`src/rtl/alu_pkg.sv`:
```
// Shared constants for the ALU arbiter: op codes, FSM state encoding, default datapath width.
package alu_pkg;

  localparam int DEFAULT_WIDTH = 32;

  localparam logic [2:0] CTL_AND = 3'b000;
  localparam logic [2:0] CTL_OR  = 3'b001;
  localparam logic [2:0] CTL_ADD = 3'b010;
  localparam logic [2:0] CTL_SUB = 3'b110;
  localparam logic [2:0] CTL_SLT = 3'b111;

  typedef enum logic [1:0] {
    ST_IDLE = 2'b00,
    ST_EXEC = 2'b01,
    ST_RESP = 2'b10
  } state_e;

endpackage

```
`src/rtl/alu_arbiter_if.sv`:
```
// Request, shared-ALU and response signals of alu_arbiter; slave is the arbiter side.
interface alu_arbiter_if #(
  parameter int WIDTH = alu_pkg::DEFAULT_WIDTH
);

  logic [1:0]       req_valid;
  logic [1:0]       req_ready;
  logic [2:0]       req0_ctl;
  logic [2:0]       req1_ctl;
  logic [WIDTH-1:0] req0_a;
  logic [WIDTH-1:0] req0_b;
  logic [WIDTH-1:0] req1_a;
  logic [WIDTH-1:0] req1_b;

  logic [2:0]       alu_ctl;
  logic [WIDTH-1:0] alu_a;
  logic [WIDTH-1:0] alu_b;
  logic [WIDTH-1:0] alu_result;
  logic             alu_zero;

  logic             rsp_valid;
  logic             rsp_id;
  logic [WIDTH-1:0] rsp_result;
  logic             rsp_zero;
  logic             rsp_ready;

  modport slave (
    input  req_valid, req0_ctl, req1_ctl, req0_a, req0_b, req1_a, req1_b,
    input  alu_result, alu_zero, rsp_ready,
    output req_ready, alu_ctl, alu_a, alu_b,
    output rsp_valid, rsp_id, rsp_result, rsp_zero
  );

  modport master (
    output req_valid, req0_ctl, req1_ctl, req0_a, req0_b, req1_a, req1_b,
    output alu_result, alu_zero, rsp_ready,
    input  req_ready, alu_ctl, alu_a, alu_b,
    input  rsp_valid, rsp_id, rsp_result, rsp_zero
  );

endinterface

```
`src/rtl/rr_arbiter2.sv`:
```
// Two-way round-robin grant; the last winner loses the next tie.
module rr_arbiter2 (
  input  logic       clk,
  input  logic       rst_n,
  input  logic [1:0] i_valid,
  input  logic       i_enable,
  input  logic       i_accept,
  output logic [1:0] o_grant
);

  logic r_last_grant;

  // NOTE: every output of a combinational block gets a default first, so no path leaves it unassigned (no latch).
  always_comb begin
    o_grant = 2'b00;
    if (i_enable) begin
      case (i_valid)
        2'b01:   o_grant = 2'b01;
        2'b10:   o_grant = 2'b10;
        2'b11:   o_grant = r_last_grant ? 2'b01 : 2'b10;
        default: o_grant = 2'b00;
      endcase
    end
  end

  // Resetting to 1 hands the very first tie to requester 0.
  always_ff @(posedge clk or negedge rst_n) begin
    if (!rst_n) begin
      r_last_grant <= 1'b1;
    end else if (i_accept) begin
      r_last_grant <= o_grant[1];
    end
  end

endmodule

```
`src/rtl/alu_arbiter.sv`:
```
// Two-requester front end for a shared external ALU: one operation in flight,
// operands held in registers on alu_*, result returned through a registered response.
module alu_arbiter
  import alu_pkg::*;
#(
  parameter int WIDTH = DEFAULT_WIDTH
) (
  input  logic         clk,
  input  logic         rst_n,
  alu_arbiter_if.slave bus
);

  state_e           r_state;
  logic [2:0]       r_ctl;
  logic [WIDTH-1:0] r_a;
  logic [WIDTH-1:0] r_b;
  logic             r_id;
  logic             r_rsp_valid;
  logic [WIDTH-1:0] r_rsp_result;
  logic             r_rsp_zero;

  logic [1:0]       w_grant;
  logic             w_enable;
  logic             w_accept;

  // NOTE: rst_n gates the grant combinationally so req_ready is low for the whole reset, not just after the first edge.
  assign w_enable = (r_state == ST_IDLE) && rst_n;
  assign w_accept = |(bus.req_valid & w_grant);

  rr_arbiter2 u_rr_arbiter2 (
    .clk      (clk),
    .rst_n    (rst_n),
    .i_valid  (bus.req_valid),
    .i_enable (w_enable),
    .i_accept (w_accept),
    .o_grant  (w_grant)
  );

  // NOTE: sequential state uses non-blocking assignments so every register samples pre-edge values.
  always_ff @(posedge clk or negedge rst_n) begin
    if (!rst_n) begin
      r_state      <= ST_IDLE;
      r_ctl        <= '0;
      r_a          <= '0;
      r_b          <= '0;
      r_id         <= 1'b0;
      r_rsp_valid  <= 1'b0;
      r_rsp_result <= '0;
      r_rsp_zero   <= 1'b0;
    end else begin
      case (r_state)
        ST_IDLE: begin
          if (w_accept) begin
            r_id    <= w_grant[1];
            r_ctl   <= w_grant[1] ? bus.req1_ctl : bus.req0_ctl;
            r_a     <= w_grant[1] ? bus.req1_a   : bus.req0_a;
            r_b     <= w_grant[1] ? bus.req1_b   : bus.req0_b;
            r_state <= ST_EXEC;
          end
        end
        ST_EXEC: begin
          r_rsp_result <= bus.alu_result;
          r_rsp_zero   <= bus.alu_zero;
          r_rsp_valid  <= 1'b1;
          r_state      <= ST_RESP;
        end
        ST_RESP: begin
          if (bus.rsp_ready) begin
            r_rsp_valid <= 1'b0;
            r_state     <= ST_IDLE;
          end
        end
        default: r_state <= ST_IDLE;
      endcase
    end
  end

  // The ALU sees the operand registers at all times, so it only toggles on acceptance.
  assign bus.req_ready  = w_grant;
  assign bus.alu_ctl    = r_ctl;
  assign bus.alu_a      = r_a;
  assign bus.alu_b      = r_b;
  assign bus.rsp_valid  = r_rsp_valid;
  assign bus.rsp_id     = r_id;
  assign bus.rsp_result = r_rsp_result;
  assign bus.rsp_zero   = r_rsp_zero;

endmodule
```
`src/flat_wrapper.sv`:
```
// flat-port wrapper written by rule: the top's interface ports become plain ports
module alu_arbiter_flat import alu_pkg::*;
#(
  parameter int WIDTH = DEFAULT_WIDTH
)
  (clk, rst_n, bus_req_valid, bus_req0_ctl, bus_req1_ctl, bus_req0_a, bus_req0_b, bus_req1_a, bus_req1_b, bus_alu_result, bus_alu_zero, bus_rsp_ready, bus_req_ready, bus_alu_ctl, bus_alu_a, bus_alu_b, bus_rsp_valid, bus_rsp_id, bus_rsp_result, bus_rsp_zero);
  alu_arbiter_if #(.WIDTH(WIDTH)) bus_i ();
  input  logic clk;
  input  logic rst_n;
  input wire logic [$bits(bus_i.req_valid)-1:0] bus_req_valid;
  input wire logic [$bits(bus_i.req0_ctl)-1:0] bus_req0_ctl;
  input wire logic [$bits(bus_i.req1_ctl)-1:0] bus_req1_ctl;
  input wire logic [$bits(bus_i.req0_a)-1:0] bus_req0_a;
  input wire logic [$bits(bus_i.req0_b)-1:0] bus_req0_b;
  input wire logic [$bits(bus_i.req1_a)-1:0] bus_req1_a;
  input wire logic [$bits(bus_i.req1_b)-1:0] bus_req1_b;
  input wire logic [$bits(bus_i.alu_result)-1:0] bus_alu_result;
  input wire logic [$bits(bus_i.alu_zero)-1:0] bus_alu_zero;
  input wire logic [$bits(bus_i.rsp_ready)-1:0] bus_rsp_ready;
  output wire logic [$bits(bus_i.req_ready)-1:0] bus_req_ready;
  output wire logic [$bits(bus_i.alu_ctl)-1:0] bus_alu_ctl;
  output wire logic [$bits(bus_i.alu_a)-1:0] bus_alu_a;
  output wire logic [$bits(bus_i.alu_b)-1:0] bus_alu_b;
  output wire logic [$bits(bus_i.rsp_valid)-1:0] bus_rsp_valid;
  output wire logic [$bits(bus_i.rsp_id)-1:0] bus_rsp_id;
  output wire logic [$bits(bus_i.rsp_result)-1:0] bus_rsp_result;
  output wire logic [$bits(bus_i.rsp_zero)-1:0] bus_rsp_zero;
  assign bus_i.req_valid = bus_req_valid;
  assign bus_i.req0_ctl = bus_req0_ctl;
  assign bus_i.req1_ctl = bus_req1_ctl;
  assign bus_i.req0_a = bus_req0_a;
  assign bus_i.req0_b = bus_req0_b;
  assign bus_i.req1_a = bus_req1_a;
  assign bus_i.req1_b = bus_req1_b;
  assign bus_i.alu_result = bus_alu_result;
  assign bus_i.alu_zero = bus_alu_zero;
  assign bus_i.rsp_ready = bus_rsp_ready;
  assign bus_req_ready = bus_i.req_ready;
  assign bus_alu_ctl = bus_i.alu_ctl;
  assign bus_alu_a = bus_i.alu_a;
  assign bus_alu_b = bus_i.alu_b;
  assign bus_rsp_valid = bus_i.rsp_valid;
  assign bus_rsp_id = bus_i.rsp_id;
  assign bus_rsp_result = bus_i.rsp_result;
  assign bus_rsp_zero = bus_i.rsp_zero;
  alu_arbiter #(.WIDTH(WIDTH)) u_core (.clk(clk), .rst_n(rst_n), .bus(bus_i));
endmodule
```
`config.mk`:
```
export PLATFORM = ihp-sg13g2
export DESIGN_NAME = alu_arbiter_flat
export DESIGN_NICKNAME = d
export VERILOG_FILES = /design/src/rtl/alu_pkg.sv /design/src/rtl/alu_arbiter_if.sv /design/src/rtl/rr_arbiter2.sv /design/src/rtl/alu_arbiter.sv /design/src/flat_wrapper.sv
export SDC_FILE = /design/constraint.sdc
export NUM_CORES = 1
export LEC_CHECK = 0
export ABC_AREA = 1
export BUFFER_PORTS_ARGS = -buffer_cell sg13g2_buf_4
export CORE_MARGIN = 25
export CORE_UTILIZATION = 30
export DETAILED_ROUTE_END_ITERATION = 7
export GPL_TIMING_DRIVEN = 0
export HOLD_SLACK_MARGIN = 0.08
export PLACE_DENSITY = 0.66
export SLEW_MARGIN = 10
export SYNTH_ARGS = -nofsm -noshare
export SYNTH_HDL_FRONTEND = slang
export SYNTH_SLANG_ARGS = --single-unit
```
`constraint.sdc`:
```
create_clock -name clk -period 3.1 [get_ports clk]
set_input_delay 0.62 -clock clk [delete_from_list [all_inputs] [get_ports clk]]
set_output_delay 0.62 -clock clk [all_outputs]
set_load 0.1 [all_outputs]
```
## Word-level counts from Yosys, hierarchy flattened

Index checks and enable logic that the tools add are counted.

| storage, ports and cells | value |
|---|---|
| bits of input ports | 172 |
| output and inout bits | 104 |
| word-level logic and storage cells | 35 |
| register bits after elaboration | 105 |

| cells by class | value |
|---|---|
| equal/unequal tests | 7 |
| bitwise gates (word level) | 1 |
| reductions and logical operators | 7 |
| mux-type cells | 11 |

Operators by type and width:

| operator | count |
|---|---|
| two-way mux 32 bit | 2 |
| case mux 2 bit (3 select lines) | 2 |
| two-way mux 2 bit | 4 |
| == test 2 bit, second input constant | 3 |
| AND reduction 2 bit | 3 |
| == test 2 x 1 -> 1 bit, second input constant | 2 |
| inequality test 2 bit, second input constant | 2 |
| two-way mux 3 bit | 1 |
| bitwise AND 2 bit | 1 |
| logical NOT 2 bit | 1 |
| case mux 1 bit (2 select lines) | 1 |
| nonzero test 2 bit | 1 |
| OR reduction 2 bit | 1 |
| logical AND 1 bit | 1 |
| two-way mux 1 bit | 1 |

## Depth between registers and ports, before layout

Gate-level depths: netlist of run 1.

| depth | value |
|---|---|
| word-level depth | 7 |
| gate-level depth with buffers | 12 |
| gate-level depth less buffers | 7 |

## Modules after synthesis

From an unflattened synthesis of run 1, not the netlist that was laid out.

| unflattened totals | value |
|---|---|
| cell total of the unflattened synthesis | 611 |
| area total of the unflattened synthesis | 9587.3 um2 |

Modules (own cells, without submodules):

| module | seq. area each (um2) | times used | cells an instance | area each (um2) |
|---|---|---|---|---|
| alu_arbiter | 5094.8 | 1 | 600 | 9443.9 |
| rr_arbiter2 | 49.0 | 1 | 11 | 143.3 |

## Worst setup path before layout of run 1

No wires, ideal clock.

| path | value |
|---|---|
| path kind | input-to-output |
| from | in rst_n |
| to | out bus_req_ready[0] |
| data required time | 2.480 ns |
| stages on the path | 7 |
| slack | 1.049 ns |
| data arrival time | 1.431 ns |
| path buffers | 3 |
| cell sequence | inv_1 > nor3_2 > buf_8 > nand2_1 > buf_4 > buf_1 > inv_1 |

| on the way | value |
|---|---|
| longest elaborated chain between the ends | 2 |

Ends and longest elaborated chain:

| item | line | source |
|---|---|---|
| start: declaration | flat_wrapper.sv:9 | `input logic rst_n;` |
| logical AND 1 bit | alu_arbiter.sv:27 | `assign w_enable = (r_state == ST_IDLE) && rst_n;` |
| two-way mux 2 bit | rr_arbiter2.sv:16 | `if (i_enable) begin` |
| end: declaration | flat_wrapper.sv:20 | `output wire logic [$bits(bus_i.req_ready)-1:0] bus_req_ready;` |

Every way passes these cells.

## Worst setup path after layout of run 1

| path | value |
|---|---|
| from | in rst_n |
| to | out bus_req_ready[1] |

The elaborated chain is that of the path after synthesis.

==> results_dict.tcl, run 1 <==
set metrics [dict create \
    p_leak_nw 1070 \
    hold_violations 0 \
    status "complete, but fails checks" \
    slew_violations 0 \
    ys_ff_latch 105 \
    cp-end-kind "output pin" \
    post-place-ws_ps -326 \
    design_area_um2 14100 \
    synth.net_count 706 \
    rsz0062_at_grt "false" \
    worst_pin_slew_ps 252 \
    crit_chain "buf_4 -> buf_2 -> buf_1 -> inv_1 -> nor3_2 -> buf_8 -> buf_1 -> nand2_2 -> buf_4 -> buf_1 -> inv_4 -> buf_2 -> buf_2 -> buf_2 -> buf_8" \
    drc 0 \
    power.total_mw 8.18 \
    slew_headroom_pct 89.9 \
    crit_arrival_ps 2290 \
    gp_congestion 0.566 \
    route.metal4.wl_um 524 \
    drt_iter0_drc 164 \
    drive_gt1_share_pct 36.7 \
    cts.sinks 105 \
    grt_pass1_vias 4933 \
    grt_antenna_before_repair 0 \
    cts_root_buffer "buf_8" \
    synth.cell_area_um2 8990 \
    hold_ws_ps 293 \
    place_hpwl_mm 23.8 \
    cts-resized-gates 4 \
    taps 0 \
    syn_inst 534 \
    clk_transition_reported_paths_ps 30 \
    grt_max_degree 17 \
    insertion_delay_ps 310 \
    yosys_warnings 1 \
    crit_type "input pin to output pin" \
    finalCriticalPeriod_ps 2910 \
    use_metal4_pct 0.242 \
    netlist.area_leader.share_pct 57.2 \
    drt_pass1_iterations 4 \
    synth_commonest_cells "161 x nand2_1, 105 x dfrbpq_1, 57 x inv_1" \
    critPathLaunchType "input pin" \
    fp.dieArea_um2 49800 \
    die_w_um 223 \
    path_max_fanout 8 \
    setup_viol 0 \
    vias 4549 \
    synth.top_cells.by_area "dfrbpq_1 57%, nand2_1 13%, mux2_1 6.7%" \
    wl_mm 27.8 \
    skew_ps 6.52 \
    nets 1048 \
    dr_wl_metal3_mm 12.4 \
    grt_pass1_wl_mm 38.9 \
    crit_top_cell "buf_2" \
    required_ps 2480 \
    setup_slack_ps 194 \
    ant_nets 0 \
    num_io_pins 276 \
    violations "fanout limit" \
    use_metal2_pct 18.1 \
    cts_max_level 4 \
    area_growth_pct 57.2 \
    grt_util_metal3_pct 11.8 \
    io_buffer_count 275 \
    cts_buffers 17 \
    yosysTopAreaCell "dfrbpq_1" \
    syn_avg_cell_area_um2 16.8 \
    overflow 0 \
    ir_drop_uv 7680 \
    cts_setup_buffers 0 \
    post_dp_cell_area_um2 13300 \
    hold_path.class "register to register" \
    ys_types 22 \
    busiest_layer "Metal2" \
    synth_top_flop_cell "dfrbpq_1" \
    max_freq_mhz 344 \
    synth.most_common_cell "nand2_1" \
    synth.yosys.seq_area_share_pct 57.2 \
    tritoncts "built" \
    core_area_um2 29300 \
    power_density_nw_per_um2 579 \
    slowest_delay_ps 160 \
    cap_violations 0 \
    wl_per_cell_um 31.5 \
    routed_via_density 5.16 \
    antenna_cells 0 \
    initial_core_util_pct 30.7 \
    fin_crit_sh_pct 93.7 \
    drt-metal2-wl_mm 14.9 \
    drv_fanout 1 \
    ctsHoldBuffers 0 \
    num_rows 45 \
    grt_usage_pct 7.34 \
    die_y_um 223 \
    fillCellCount 1714 \
    cts_buffer_depth 2 \
    crit_slowest_cell "buf_1" \
]
-- cells in the final DEF, fill, tap and decap left out, types with 2 or more instances in the layout --
cell type / Yosys / final
buf_1: 10 / 55
buf_4: 7 / 281
nand3_1: 50 / 50
mux2_1: 33 / 33
inv_1: 57 / 64
buf_8: 5 / 7
buf_2: 8 / 11
a21oi_1: 44 / 44
buf_16: 1 / 17
nor2b_1: 42 / 42
nand2_2: 2 / 2
dfrbpq_1: 105 / 105
nand2_1: 161 / 161
-- kinds of logic (layout without fill, tap and decap cells) --
family	Yosys count	count (layout)	share of synthesized area, %
simple gates	257	257	22.8
flops	105	105	57.2
buf+inv	91	438	8.41
compound gates	48	48	4.96
mux	33	33	6.66
-- flip-flops by register name (all words and copies together) (netlist names) --
name	count
u_core.bus.rsp_zero	1
u_core.bus.alu_ctl	3
u_core.u_rr_arbiter2.r_last_grant	1
u_core.bus.alu_b	32
u_core.r_state	2
u_core.bus.rsp_result	32
u_core.bus.rsp_id	1
u_core.bus.alu_a	32
u_core.bus.rsp_valid	1
-- layout make-up --
class | instances | area (µm²) | share of cell area (%)
Clock buffer | 17 | 749 | 5.30
Sequential cell | 105 | 5140 | 36.4
Timing Repair Buffer | 323 | 4350 | 30.8
Buffer | 31 | 410 | 2.90
Multi-Input combinational cell | 338 | 3090 | 21.9
Inverter | 60 | 347 | 2.45
Clock inverter | 7 | 38.1 | 0.270
-- metrics by stage --
| step | instances | TNS [ps] | util [%] |
|---|---|---|---|
| final | 881 | 0 | 48.2 |
| after global routing | 881 | 0 | 48.2 |
| after CTS | 881 | 0 | 48.2 |
| after detailed placement | 858 | -2560 | 45.5 |
| after global placement | 809 | 0 | 44.3 |
| after floorplan | 534 | 0 | - |
-- report_power, final --
group,switching (mW),internal (mW)
clock network,0.404,0.780
logic,2.86,1.18
registers,0.226,2.74
total,3.49,4.69
-- worst paths after layout --
path | startpoint | end | slack (ps) | depth (start not counted)
min reg2reg | u_core.bus.alu_a[30] | u_core.bus.alu_a[30] | 290 | 2
min in group asynchronous | rst_n | u_core.bus.alu_b[5] | 530 | 1
min | u_core.bus.alu_a[30] | u_core.bus.alu_a[30] | 290 | 2
max in group asynchronous | rst_n | u_core.bus.rsp_result[15] | 1830 | 4
max | rst_n | bus_req_ready[1] | 190 | 15
max reg2reg | u_core.r_state[0] | u_core.bus.alu_a[27] | 970 | 16
-- worst max-delay path: cells and delay by family --
kind | cells | cell delay (ps)
buffers and inverters | 13 | 1480
AND/OR/NAND/NOR | 2 | 180
-- routing by layer --
layer | vias to the layer above | part of all wire (%)
Metal3 | 48 | 45
Metal2 | 2043 | 54
Metal4 | 0 | 1.9
Metal5 | - | 0
Metal1 | 2458 | -
(Power assumes the default switching activity.)
==> run 2, diff against run 1 <==
ABC_AREA = default   (was 1)
PLACE_DENSITY = 0.67   (was 0.66)
==> run 2 against run 1 <==
Compared with the run above:
- the flow still finishes with violations (fanout limit)
- total power rose by 1.0%
- clock skew fell by 1.2 ps
- highest routed layer unchanged
- largest power group unchanged
- cell area is 6.2% lower
- sequential power is 1% higher
==> results_dict.tcl, run 2 <==
set metrics [dict create \
    hold_path.class "register to register" \
    min_delay_path_depth 2 \
    vias 4239 \
    initial_core_util_pct 30.5 \
    violations "fanout limit" \
    fin_crit_sh_pct 92.0 \
    crit_type "input pin to output pin" \
    clk_transition_reported_paths_ps 30 \
    grt_pass1_wl_mm 39.0 \
    required_ps 2480 \
    crit_top_cell "buf_2" \
    slowest_delay_ps 190 \
    yosys_warnings 1 \
    synth.cell_area_um2 8140 \
    tritoncts "built" \
    p_leak_nw 964 \
    power.total_mw 8.27 \
    syn_inst 412 \
    ant_nets 0 \
    drv_fanout 1 \
    synth_commonest_cells "105 x dfrbpq_1, 70 x inv_1, 67 x a22oi_1" \
    multi_input_area_um2 2260 \
    switching_power_mw 3.57 \
    seq_area_um2 5140 \
    worst_pin_slew_ps 238 \
    ctsHoldBuffers 0 \
    grt_max_degree 17 \
    setup_viol 0 \
    hold_violations 0 \
    share_comb_of_total_power_pct 49.5 \
    max_freq_mhz 351 \
    seqPwrFrac_pct 36.3 \
    r2r-end "u_core.bus.alu_a[15]" \
    antenna_cells 0 \
    crit_slowest_cell "buf_2" \
    fp.dieArea_um2 46100 \
    syn_avg_cell_area_um2 19.8 \
    grt_usage_pct 7.88 \
    netlist.area_leader.share_pct 63.2 \
    worst_hold_startpoint "u_core.bus.alu_b[21]" \
    io_buffer_count 275 \
    status "complete, but fails checks" \
    finalCriticalPeriod_ps 2850 \
    place_hpwl_mm 23.8 \
    cts-resized-gates 2 \
    drt_pass1_iterations 4 \
    drive_gt1_share_pct 42.2 \
    hold_ws_ps 297 \
    routed_via_density 5.61 \
    layout_common_cells "275 x buf_4, 105 x dfrbpq_1, 77 x inv_1" \
    ys_ff_latch 105 \
    grt_pass1_vias 4682 \
    skew_ps 5.31 \
    taps 0 \
    yosysTopAreaCell "dfrbpq_1" \
    cts.sinks 105 \
    r2r-start "u_core.r_state[1]" \
    switching_share_pct 43.2 \
    cap_violations 0 \
    synth.yosys.seq_area_share_pct 63.2 \
    reg2reg_depth 9 \
    p_clk_share_pct 14.2 \
    cts_max_level 4 \
    synth_top_flop_cell "dfrbpq_1" \
    synth.net_count 584 \
    wl_mm 27.5 \
    die_w_um 215 \
    slew_violations 0 \
    insertion_delay_ps 300 \
    critPathLaunchType "input pin" \
    synth.most_common_cell "dfrbpq_1" \
    overflow 0 \
    die_y_um 215 \
    core_area_um2 26700 \
    ys_types 21 \
    gp_congestion 0.645 \
    fillCellCount 1504 \
    whs_endpoint "u_core.bus.alu_b[21]" \
    layout.cells.most_common "buf_4" \
    synth.top_cells.by_area "dfrbpq_1 63%, a22oi_1 8.9%, mux2_1 7.4%" \
    cts_setup_buffers 0 \
    cts_buffers 17 \
    slew_headroom_pct 90.5 \
    ir_drop_uv 5760 \
    num_io_pins 276 \
    p_int_mw 4.69 \
    area_growth_pct 62.9 \
    num_rows 43 \
    drt_iter0_drc 201 \
    cts_root_buffer "buf_8" \
    wl_per_cell_um 36.3 \
    rsz0062_at_grt "false" \
    grt_antenna_before_repair 0 \
    r2r_slack_ps 1500 \
    power_density_nw_per_um2 623 \
    cp-end-kind "output pin" \
    drc 0 \
    cts_buffer_depth 2 \
    path_max_fanout 8 \
    crit_chain "buf_4 -> buf_1 -> buf_2 -> buf_2 -> and4_1 -> buf_2 -> buf_8 -> buf_1 -> buf_2 -> buf_2 -> buf_8" \
    crit_arrival_ps 2230 \
    nets 923 \
]
## run 2: worst max path at each step
stage,start,to,slack [ps],cells past startpoint
final,rst_n,bus_req_ready[1],250,11
after global routing,rst_n,bus_req_ready[1],70,11
after CTS,rst_n,bus_req_ready[1],50,11
after detailed placement,rst_n,bus_req_ready[1],-90,11
after global placement,rst_n,bus_req_ready[0],340,5
after floorplan,bus_req_valid[1],bus_req_ready[0],1210,4
## run 2: cell families (layout without fill, tap and decap cells)
group,Yosys count,in the layout,share of synthesized area (%)
DFF,105,105,63.2
buffers and inverters,101,445,9.05
AOI/OAI and AO/OA,138,138,16.9
and+or+nand+nor,35,35,3.48
muxes,33,33,7.36
## run 2: final cells by class
cell class / count / share of cell area, %
clock inverter: 7 / 0.287
inverter: 71 / 2.93
sequential: 105 / 38.8
multi-input combinational: 206 / 17.0
timing repair buffer: 320 / 32.7
clock buffer: 17 / 5.65
buffer: 30 / 2.63
## run 2: power groups by stage
stage          clock network, mW  registers [mW]  logic, mW
3_5_place_dp                   0            3.01       4.10
3_3_place_gp                   0            2.99       4.04
2_1_floorplan                  0            5.16      0.651
6_report                    1.18            3.00       4.09
4_1_cts                     1.20            3.00       4.12
5_1_grt                     1.25            3.05       4.25
## run 2: routing by layer
layer | wire (µm) | vias up | share of wire (%) | GRT usage [%]
Metal5 | 0 | - | 0 | 0
Metal1 | - | 2182 | - | -
Metal4 | 281 | 0 | 1.0 | 0
Metal3 | 13400 | 54 | 49 | 13.4
Metal2 | 13800 | 2003 | 50 | 18.5
## run 2: metrics by stage
stage | utilization, % | cells | worst slack (ps) | setup TNS (ps) | cell area [µm²]
3_5_place_dp | 46.7 | 732 | -85.4 | -85.4 | 12500
5_1_grt | 49.7 | 756 | 69.4 | 0 | 13300
2_1_floorplan | - | 412 | 1210 | 0 | 8140
4_1_cts | 49.7 | 756 | 49.4 | 0 | 13200
6_report | 49.7 | 756 | 248 | 0 | 13300
3_3_place_gp | 45.5 | 687 | 345 | 0 | 12100
## run 2: worst max-delay path, delay by kind of cell
| family | cells | cell delay (ps) |
|---|---|---|
| buffers and inverters | 10 | 1440 |
| and+or+nand+nor | 1 | 160 |
==> run 3, diff against run 2 <==
GPL_ROUTABILITY_DRIVEN = 0   (was default)
RECOVER_POWER = 25   (was default)
REMOVE_ABC_BUFFERS = 1   (was default)
==> run 3 against run 2 <==
Compared with the run above:
- the flow still finishes with violations (fanout limit)
- flip-flop and latch count unchanged
- critical path depth unchanged
- combinational power decreased by 1%
- largest power group unchanged
==> results_dict.tcl, run 3 (synthesis gave the netlist of run 2 again) <==
set metrics [dict create \
    max_freq_mhz 347 \
    switching_share_pct 43.3 \
    insertion_delay_ps 300 \
    setup_slack_ps 220 \
    place_hpwl_mm 23.1 \
    overflow 0 \
    drt_iter0_drc 228 \
    setup_viol 0 \
    clk_transition_reported_paths_ps 30 \
    layout_common_cells "274 x buf_4, 105 x dfrbpq_1, 77 x inv_1" \
    slew_violations 0 \
    io_buffer_count 275 \
    taps 0 \
    skew_ps 3.15 \
    cts_buffers 17 \
    critPathLaunchType "input pin" \
    cts_setup_buffers 0 \
    hold_violations 0 \
    num_rows 43 \
    antenna_cells 0 \
    cap_violations 0 \
    p_int_mw 4.64 \
    slew_headroom_pct 89.9 \
    switching_power_mw 3.55 \
    grt_max_degree 17 \
    status "complete, but fails checks" \
    grt_antenna_before_repair 0 \
    core_area_um2 26700 \
    ant_nets 0 \
    tritoncts "built" \
    seqPwrFrac_pct 36.5 \
    multi_input_area_um2 2260 \
    crit_type "input pin to output pin" \
    power_density_nw_per_um2 628 \
    nets 910 \
    required_ps 2480 \
    rsz0062_at_grt "false" \
    num_io_pins 276 \
    vias 4190 \
    fin_setup_tns_ps 0 \
    wl_mm 26.7 \
    fin_crit_sh_pct 92.9 \
    share_comb_of_total_power_pct 49.2 \
    cts_root_buffer "buf_8" \
    seq_area_um2 5140 \
    fp.dieArea_um2 46100 \
    drt_pass1_iterations 4 \
    cts.sinks 105 \
    hold_path.class "register to register" \
    finalCriticalPeriod_ps 2880 \
    drc 0 \
    grt_pass1_wl_mm 37.6 \
    cp-end-kind "output pin" \
    p_clk_share_pct 14.3 \
    ir_drop_uv 5450 \
    drive_gt1_share_pct 40.4 \
    drv_fanout 1 \
    post-place-ws_ps -497 \
    grt_pass1_vias 4608 \
    crit_arrival_ps 2260 \
    fillCellCount 1474 \
    cts_max_level 4 \
    worst_pin_slew_ps 253 \
    die_w_um 215 \
    die_y_um 215 \
    path_max_fanout 8 \
    violations "fanout limit" \
    area_growth_pct 60.1 \
    wl_per_cell_um 36.0 \
    layout.cells.most_common "buf_4" \
    routed_via_density 5.64 \
    p_leak_nw 981 \
    cts_buffer_depth 2 \
    grt_usage_pct 7.57 \
    initial_core_util_pct 30.5 \
]
[run 3: changes by cell type in the layout (fill, tap and decap cells not counted)]
cell / delta
dlygate4sd2_1: +1
buf_1: +5
inv_4: +1
buf_2: -11
inv_2: -1
buf_8: -7
buf_4: -1
[run 3: cell type report]
class	instances	area share, %
Inverter	71	3.01
Clock inverter	7	0.292
Multi-Input combinational cell	206	17.3
Timing Repair Buffer	337	34.2
Sequential cell	105	39.5
Clock buffer	17	5.75
[run 3: worst max-delay path: stages]
cell	delay, ps
buf_4	70
buf_1	110
buf_2	170
buf_2	180
and4_1	160
buf_1	150
buf_2	180
buf_2	160
buf_2	150
buf_1	130
buf_4	190
[run 3: final timing paths]
check	start	end	slack (ps)	depth (start not counted)
worst max-delay path	rst_n	bus_req_ready[1]	220	11
worst min-delay path	u_core.bus.alu_b[8]	u_core.bus.alu_b[8]	300	2
worst max register to register	u_core.r_state[1]	u_core.bus.alu_b[25]	1300	10
worst min register to register	u_core.bus.alu_b[8]	u_core.bus.alu_b[8]	300	2
max in group asynchronous	rst_n	u_core.bus.rsp_valid	1680	5
min in group asynchronous	rst_n	u_core.bus.alu_b[9]	680	2
[run 3: power by group through the flow]
| stage | Clock [mW] | Sequential, mW | Combinational, mW |
|---|---|---|---|
| 2_1_floorplan | 0 | 5.16 | 0.617 |
| 3_3_place_gp | 0 | 2.98 | 4.02 |
| 3_5_place_dp | 0 | 3.00 | 4.05 |
| 4_1_cts | 1.20 | 3.00 | 4.06 |
| 5_1_grt | 1.24 | 3.04 | 4.19 |
| 6_report | 1.17 | 2.99 | 4.03 |
[run 3: stage by stage]
step                      total power [mW]  hold slack (ps)  util (%)  cells  cell area [µm²]
final                                 8.19              299      48.9    743            13000
after global routing                  8.47              311      48.9    743            13000
after CTS                             8.25              298      48.8    743            13000
after detailed placement              7.05              288      45.9    721            12200
after global placement                7.00              286      44.2    657            11800
after floorplan                       5.78              278         -    382             7790
[run 3: routing by layer]
metal / routed length [µm] / up-vias / global-route usage (%)
Metal1: - / 2149 / -
Metal2: 12500 / 1979 / 16.4
Metal3: 14000 / 60 / 14.0
Metal4: 226 / 2 / 0.00962
Metal5: 2 / - / 0
[run 3: what timing repair did]
action | CTS | global route
resized for setup | 3 | 4
hold buffers | 0 | 0
endpoints found under the setup margin | 2 | 2
pin swaps | 0 | 0
